==> src/rtl/spi_bus_arbiter.sv <==
// Two-master SPI pin arbiter: round-robin ownership with a guard gap between owners.
// Optional SPI_ARB_TIMEOUT_EN revokes ownership after TIMEOUT_CYCLES and flags it.
module spi_bus_arbiter #(
    parameter int unsigned GUARD_CYCLES   = 4,
    parameter logic        SCLK_IDLE      = 1'b0,
    parameter int unsigned TIMEOUT_CYCLES = 1048576
) (
    input  logic io_systemClk,
    input  logic io_asyncResetn,
    input  logic a_sclk,
    input  logic a_ss,
    input  logic a_d0_we,
    input  logic a_d0_w,
    input  logic a_d1_we,
    input  logic a_d1_w,
    input  logic b_sclk,
    input  logic b_ss,
    input  logic b_d0_we,
    input  logic b_d0_w,
    input  logic b_d1_we,
    input  logic b_d1_w,
    output logic a_d0_r,
    output logic a_d1_r,
    output logic b_d0_r,
    output logic b_d1_r,
    output logic a_grant,
    output logic b_grant,
    output logic a_timeout,
    output logic b_timeout,
    output logic spi_sclk,
    output logic spi_ss,
    output logic spi_d0_we,
    output logic spi_d0_w,
    output logic spi_d1_we,
    output logic spi_d1_w,
    input  logic spi_d0_r,
    input  logic spi_d1_r
);

    typedef enum logic [1:0] {IDLE, OWN_A, OWN_B, GUARD} state_t;

    localparam int unsigned GW = $clog2(GUARD_CYCLES + 1);
    localparam logic [GW-1:0] GUARD_LOAD = GW'(GUARD_CYCLES - 1);
    // Pin bundle order: {ss, sclk, d0_we, d0_w, d1_we, d1_w}
    localparam logic [5:0] PINS_IDLE = {1'b1, SCLK_IDLE, 4'b0000};

    state_t          state_q, state_d;
    logic [GW-1:0]   guardCnt_q, guardCnt_d;
    logic            lastB_q, lastB_d;
    logic [5:0]      pins_q, pins_d;
    logic            reqA, reqB, toHitA, toHitB;

    wire [5:0] aPins = {a_ss, a_sclk, a_d0_we, a_d0_w, a_d1_we, a_d1_w};
    wire [5:0] bPins = {b_ss, b_sclk, b_d0_we, b_d0_w, b_d1_we, b_d1_w};

`ifdef SPI_ARB_TIMEOUT_EN
    localparam int unsigned TW = $clog2(TIMEOUT_CYCLES + 1);
    localparam logic [TW-1:0] TO_LAST = TW'(TIMEOUT_CYCLES - 1);

    logic [TW-1:0] ownCnt_q, ownCnt_d;
    logic          ineligA_q, ineligA_d, ineligB_q, ineligB_d;
    logic          aTimeout_q, aTimeout_d, bTimeout_q, bTimeout_d;

    assign toHitA     = (state_q == OWN_A) && !a_ss && (ownCnt_q == TO_LAST);
    assign toHitB     = (state_q == OWN_B) && !b_ss && (ownCnt_q == TO_LAST);
    assign ownCnt_d   = (state_q == OWN_A || state_q == OWN_B) ? ownCnt_q + TW'(1) : '0;
    // A revoked master stays out until it lets its ss go high, so it cannot resume mid-frame.
    assign ineligA_d  = toHitA | (ineligA_q & ~a_ss);
    assign ineligB_d  = toHitB | (ineligB_q & ~b_ss);
    assign aTimeout_d = aTimeout_q | toHitA;
    assign bTimeout_d = bTimeout_q | toHitB;
    assign reqA       = ~a_ss & ~ineligA_q;
    assign reqB       = ~b_ss & ~ineligB_q;
    assign a_timeout  = aTimeout_q;
    assign b_timeout  = bTimeout_q;

    always_ff @(posedge io_systemClk) begin
        if (!io_asyncResetn) begin
            ownCnt_q   <= '0;
            ineligA_q  <= 1'b0;
            ineligB_q  <= 1'b0;
            aTimeout_q <= 1'b0;
            bTimeout_q <= 1'b0;
        end else begin
            ownCnt_q   <= ownCnt_d;
            ineligA_q  <= ineligA_d;
            ineligB_q  <= ineligB_d;
            aTimeout_q <= aTimeout_d;
            bTimeout_q <= bTimeout_d;
        end
    end
`else
    logic [31:0] unusedTimeoutCycles;
    assign unusedTimeoutCycles = TIMEOUT_CYCLES;
    assign toHitA    = 1'b0;
    assign toHitB    = 1'b0;
    assign reqA      = ~a_ss;
    assign reqB      = ~b_ss;
    assign a_timeout = 1'b0;
    assign b_timeout = 1'b0;
`endif

    always_comb begin
        state_d    = state_q;
        guardCnt_d = guardCnt_q;
        lastB_d    = lastB_q;
        pins_d     = PINS_IDLE;
        case (state_q)
            IDLE: begin
                // On a tie the master that did not own the bus last wins.
                if (reqA && (!reqB || lastB_q)) begin
                    state_d = OWN_A;
                    lastB_d = 1'b0;
                end else if (reqB) begin
                    state_d = OWN_B;
                    lastB_d = 1'b1;
                end
            end
            OWN_A: begin
                if (a_ss || toHitA) begin
                    state_d    = GUARD;
                    guardCnt_d = GUARD_LOAD;
                end else begin
                    pins_d = aPins;
                end
            end
            OWN_B: begin
                if (b_ss || toHitB) begin
                    state_d    = GUARD;
                    guardCnt_d = GUARD_LOAD;
                end else begin
                    pins_d = bPins;
                end
            end
            GUARD: begin
                if (guardCnt_q == '0) begin
                    state_d = IDLE;
                end else begin
                    guardCnt_d = guardCnt_q - GW'(1);
                end
            end
            default: state_d = IDLE;
        endcase
    end

    always_ff @(posedge io_systemClk) begin
        if (!io_asyncResetn) begin
            state_q    <= IDLE;
            guardCnt_q <= '0;
            lastB_q    <= 1'b1;
            pins_q     <= PINS_IDLE;
        end else begin
            state_q    <= state_d;
            guardCnt_q <= guardCnt_d;
            lastB_q    <= lastB_d;
            pins_q     <= pins_d;
        end
    end

    assign {spi_ss, spi_sclk, spi_d0_we, spi_d0_w, spi_d1_we, spi_d1_w} = pins_q;

    assign a_grant = (state_q == OWN_A);
    assign b_grant = (state_q == OWN_B);
    assign a_d0_r  = a_grant & spi_d0_r;
    assign a_d1_r  = a_grant & spi_d1_r;
    assign b_d0_r  = b_grant & spi_d0_r;
    assign b_d1_r  = b_grant & spi_d1_r;

endmodule

==> config.mk <==
export PLATFORM = ihp-sg13g2
export DESIGN_NAME = spi_bus_arbiter
export DESIGN_NICKNAME = d
export VERILOG_FILES = /design/src/rtl/spi_bus_arbiter.sv
export SDC_FILE = /design/constraint.sdc
export NUM_CORES = 1
export LEC_CHECK = 0
export ABC_CLOCK_PERIOD_IN_PS = 1950
export BUFFER_PORTS_ARGS = -buffer_cell sg13g2_buf_2
export CORE_AREA = 18 18 81 84
export CTS_CLUSTER_DIAMETER = 120
export DETAILED_ROUTE_END_ITERATION = 8
export DIE_AREA = 0 0 99 102
export GPL_TIMING_DRIVEN = 0
export PLACE_DENSITY_LB_ADDON = 0.1
export SYNTH_ARGS = -nofsm -noshare
export SYNTH_HDL_FRONTEND = slang
export SYNTH_SLANG_ARGS = --single-unit
==> constraint.sdc <==
create_clock -name io_systemClk -period 1.95 [get_ports io_systemClk]
set_clock_uncertainty 0.2 [all_clocks]
set_input_delay 0.195 -clock io_systemClk [delete_from_list [all_inputs] [get_ports io_systemClk]]
set_output_delay 0.195 -clock io_systemClk [all_outputs]
set_load 0.05 [all_outputs]
==> results.toml, run 1 <==
[critical_path]
crit_buf_inv = 2
cp_top_family = "buffers and inverters"
worstPathArrival_ps = 970
start_kind = "flop"
worst-setup-path-type = "reg -> out"
end_kind = "output port"
cpPeakStageDelay_ps = 200
worst-path-max-fanout = 8
crit_required_ps = 1550
path_cells = "buf_1 -> nor2b_2 -> and2_1 -> buf_2"
cp_slowest_cell = "dfrbpq_1"

[timing]
setup_slack_ps = 583
max_freq_ghz = 0.732
hold_viol = 0
max_slew.worst_pin.slew_ps = 236
max_slew_margin_pct = 90.6
fin_crit_sh_pct = 70.1
period_needed_ps = 1370
drv_fanout = 0
slew_viol_final = 0
setup_viol = 0
setup-tns-final_ps = 0
fin_hold_ws_ps = 18.1
rsz0062_at_grt = "no"

[logic_synthesis]
synthTopCellsByArea = "dfrbpq_1 52%, nor2_1 6.5%, o21ai_1 6.5%"
syn-cell-area_um2 = 1120
synth-simple-area-share_pct = 22.6
muxShareOfSynthArea_pct = 0
yosys.area.top_type = "dfrbpq_1"
synth.ff_latch_count = 12
yosysSeqAreaShare_pct = 52.4
syn_inst = 72
synthXorXnorAreaFrac_pct = 0
yosysWarnings = 1
synth_compound_area_share_pct = 16.8
syn_avg_cell_area_um2 = 15.6
synth_top_cell_area_share_pct = 52.4
synth_comb_area_leader = "simple AND/OR/NAND/NOR gates"
synth_cell_type_count = 20

[floorplanning]
rows = 17
tapCellCount = 0
die-area_um2 = 10100
ios = 30
core_um2 = 4010
initial_core_util_pct = 28.0
die_y_um = 102
dieWidth_um = 99

[cts]
tritoncts = "built"
cts_buffer_depth = 2
cts_setup_buffers = 0
clk_latency_ps = 170
numCtsBuffers = 3
cts_sinks = 12
h-tree-depth = 1
cts_root_buf = "buf_2"
cts_hold_buf = 3
path_clk_slew_ps = 70
ctsResizeCount = 0

[layout]
drive_gt1_share_pct = 29.2
multi_input_area_um2 = 443
fill_cells = 259
nNetsFinal = 138
antennaDiodeCount = 0
utilization_pct = 39.0
area_delta_synth_final_pct = 39.1
regArea_um2 = 588

[pwr]
irDropWorstVdd_mv = 1.13
power_uw = 557
p_leak_nw = 160
power_density_nw_per_um2 = 356

[routing]
ant_nets = 0
avgViaCountPerCell = 4.83
dr.pass1.iters = 4
routed_wl_um = 2320
routedWlPerCell_um = 19.3
vias = 580
drc = 0
first_iter_violations = 15

[placement]
dp_slack_ps = 705
routabilityCongestion = 0.468
io_buffers = 27
hpwl_um = 1900

[global_route]
antenna_found_initial = 0
grt_pass1_wl_um = 3740
grtUsageTotal_pct = 3.44
grt_pass1_vias = 630
overflow = 0
grt_max_degree = 9

[outcome]
outcome = "completed"

[flow_run]
cap_violations = 0

[hold_path]
min_path_type = "in -> reg"
==> report_power, final <==
part	switching, mW	internal [mW]	total, mW
Sequential	0.00652	0.347	0.353
Clock	0.0497	0.0309	0.0807
Combinational	0.0729	0.0497	0.123
==> per-layer routing <==
metal   GRT usage (%)  wire, µm  vias up  share of wire [%]
Metal5              0         0        -                  0
Metal4              0        26        0                1.1
Metal3           5.65      1060       10                 46
Metal2           8.37      1230      240                 53
Metal1              -         -      330                  -
==> sequential cells by signal, indices dropped and copies added, names as in the netlist <==
| register | flops |
|---|---|
| state_q | 2 |
| lastB_q | 1 |
| guardCnt_q | 3 |
| pins_q | 6 |
==> path summary, 6_finish.rpt <==
check / from / endpoint / slack [ps] / cells past startpoint
setup reg to reg: state_q[0] / pins_q[4] / 680 / 6
hold reg to reg: state_q[0] / state_q[0] / 120 / 2
hold / removal: a_d0_w / pins_q[2] / 20 / 3
setup / recovery: state_q[0] / a_d1_r / 580 / 4
==> placed cells by master (no fill, tap or decap) <==
cell type      Yosys  final
and2_1             6      6
buf_2              0     30
nor4_1             1      1
nor2_1            10     10
buf_1              3      5
or2_2              1      1
nor2b_2            3      3
tielo              1      2
dfrbpq_1          12     12
a21oi_1            4      4
nor2b_1            1      1
buf_8              1      1
nand2b_1           1      1
or2_1              1      1
a22oi_1            6      6
a221oi_1           1      1
tiehi              1     12
dlygate4sd3_1      0      4
o21ai_1            8      8
nand2_1            3      3
nor3_1             2      2
inv_1              6      6
==> cell families after synthesis <==
kind of cell           Yosys count
AO/OA/AOI/OAI                   19
buffers and inverters           10
flip-flops                      12
other                            2
AND/OR/NAND/NOR                 29
==> cells in the mapped netlist <==
cell type and instances:
a22oi_1 6, o21ai_1 8, buf_8 1, nor2b_2 3, nor2_1 10, tielo 1, or2_2 1, nor3_1 2
nand2b_1 1, nand2_1 3, a21oi_1 4, nor2b_1 1, tiehi 1, inv_1 6, buf_1 3, a221oi_1 1
dfrbpq_1 12, and2_1 6, nor4_1 1, or2_1 1
==> worst min-delay path, cell delays in order <==
cell and delay (ps):
buf_2 60, a22oi_1 70, nor2_1 40
==> final cells by class <==
| cell class | count | share of cell area (%) |
|---|---|---|
| timing repair buffer | 33 | 20.8 |
| multi-input combinational | 48 | 28.3 |
| sequential | 12 | 37.6 |
| clock buffer | 3 | 1.74 |
| inverter | 6 | 2.09 |
| tie | 14 | 6.50 |
| buffer | 4 | 2.90 |
==> stage by stage <==
stage	std cells	instance area [µm²]
3_5_place_dp	113	1470
2_1_floorplan	84	1210
6_report	120	1560
5_1_grt	120	1560
4_1_cts	119	1550
3_3_place_gp	111	1460
Power figures use the tool's default switching activity.
==> run 2, diff against run 1 <==
- ABC_CLOCK_PERIOD_IN_PS: 1950 -> 1300
- clock period: 1.95 -> 1.3 ns (I/O delays scaled with it)
==> run 2 against run 1 <==
  * Routed wire length is 8.2% higher
  * Critical path depth stayed put
  * Non-clock buffer count is 9 higher
  * Count of clock-buffer cells in the layout stayed put
  * Register-to-register slack worse by 590 ps
  * Worst setup slack worse by 500 ps
  * Critical endpoint unchanged
  * Largest power group unchanged
==> results.toml, run 2 (synthesized netlist as in run 1, its figures left out) <==
[routing]
first_iter_violations = 25
routed_wl_um = 2510
ant_nets = 0
dr_wl_metal4_um = 47
avgViaCountPerCell = 4.72
metal2_length_um = 1350
wl_metal3_um = 1110
vias = 609
drc = 0
dr.pass1.iters = 4
routedWlPerCell_um = 19.4

[critical_path]
cp_slowest_cell = "dfrbpq_1"
start_kind = "flop"
crit_buf_inv = 2
crit_required_ps = 970
worst-setup-path-type = "reg -> out"
path_cells = "buf_2 -> nor2b_2 -> and2_1 -> buf_4"
worst-path-max-fanout = 8
cp_top_family = "simple AND/OR/NAND/NOR gates"
worstPathArrival_ps = 890
end_kind = "output port"
cpPeakStageDelay_ps = 200

[cts]
numCtsBuffers = 3
cts_buffer_depth = 2
tritoncts = "built"
clk_latency_ps = 170
cts_root_buf = "buf_2"
cts_sinks = 12
h-tree-depth = 1
path_clk_slew_ps = 70

[floorplanning]
die-area_um2 = 10100
die_y_um = 102
tapCellCount = 0
ios = 30
initial_core_util_pct = 28.0
rows = 17
dieWidth_um = 99
core_um2 = 4010

[pwr]
p_leak_nw = 155
irDropWorstVdd_mv = 2.15
clkPwrFrac_pct = 14.3
power_density_nw_per_um2 = 500
p_switching_uw = 198
combPwrFrac_pct = 23.8
p_sw_share_pct = 23.1
sequentialPowerShare_pct = 61.8
p_int_uw = 659

[placement]
dp_cells = 113
hpwl_um = 1900
routabilityCongestion = 0.468
io_buffers = 27

[global_route]
antenna_found_initial = 0
grt_max_degree = 9
grt_pass1_wl_um = 4060
grt_pass1_vias = 666
grtUsageTotal_pct = 3.74
overflow = 0

[timing]
max_slew.worst_pin.slew_ps = 242
setup_viol = 0
max_slew_margin_pct = 90.4
max_freq_ghz = 0.819
drv_fanout = 0
rsz0062_at_grt = "no"
period_needed_ps = 1220
fin_crit_sh_pct = 93.9
setup-tns-final_ps = 0
slew_viol_final = 0
hold_viol = 0

[layout]
nNetsFinal = 147
fill_cells = 245
largest_register_ffs = 6
area_delta_synth_final_pct = 52.7
final_common_cell = "buf_2"
largest_register = "pins_q"
reg_top3 = "pins_q x6, guardCnt_q x3, state_q x2"
stdcell_count = 129
antennaDiodeCount = 0
multi_input_area_um2 = 443
drive_gt1_share_pct = 28.7
regArea_um2 = 588
utilization_pct = 42.8
final_cell_mix = "30 x buf_2, 12 x dfrbpq_1, 12 x tiehi, 12 x dlygate4sd3_1, 10 x nor2_1"

[flow_run]
cap_violations = 0

[hold_path]
min_path_type = "in -> reg"

[outcome]
outcome = "completed"
-- run 2: changes by cell type in the layout (fill, tap and decap cells not counted), sizes merged --
cell         delta
dlygate4sd3     +8
buf             +1
-- run 2: metal layers --
metal   track usage, %  part of all wire [%]  vias up
Metal4               0                   1.9        0
Metal3            5.87                    44        6
Metal5               0                     0        -
Metal1               -                     -      348
Metal2            9.45                    54      255
-- run 2: timing repair --
action                                  CTS  global route
hold endpoints to repair                 12             0
endpoints found under the setup margin    2             5
pin swaps                                 0             1
setup buffers                             0             1
hold buffers                             12             0
gates resized for setup                   1             3
-- run 2: through the flow --
step | instance area, µm² | power [mW] | setup slack [ps] | hold slack [ps]
6_report | 1710 | 0.857 | 79.7 | 40.9
5_1_grt | 1710 | 0.898 | 0.0521 | 55.7
3_3_place_gp | 1460 | 0.711 | 124 | 103
4_1_cts | 1690 | 0.860 | 41.7 | 30.4
3_5_place_dp | 1470 | 0.716 | 55.2 | 95.4
2_1_floorplan | 1210 | 0.662 | 70.9 | -4.64
-- run 2: power groups by stage --
stage	combinational, mW	sequential (mW)	clock [mW]
global route	0.222	0.529	0.146
global placement	0.167	0.544	0
detailed placement	0.176	0.540	0
CTS	0.199	0.529	0.133
floorplan	0.111	0.551	0
finish	0.204	0.530	0.123
-- run 2: area by class of cell --
class | instances | share of cell area, %
sequential | 12 | 34.3
timing repair buffer | 42 | 27.8
multi-input combinational | 48 | 25.8
tie | 14 | 5.93
inverter | 6 | 1.90
clock buffer | 3 | 1.59
buffer | 4 | 2.65
-- run 2: path summary, 6_finish.rpt --
path / startpoint / to / slack, ps / cells past startpoint
worst max-delay path: state_q[0] / a_d1_r / 80 / 4
worst min register to register: state_q[0] / state_q[0] / 120 / 2
worst max register to register: state_q[1] / guardCnt_q[1] / 90 / 6
worst min-delay path: b_ss / state_q[0] / 40 / 3
-- run 2: worst min-delay path: stages --
cell and delay [ps]:
buf_2 90, o21ai_1 110, a21oi_1 60
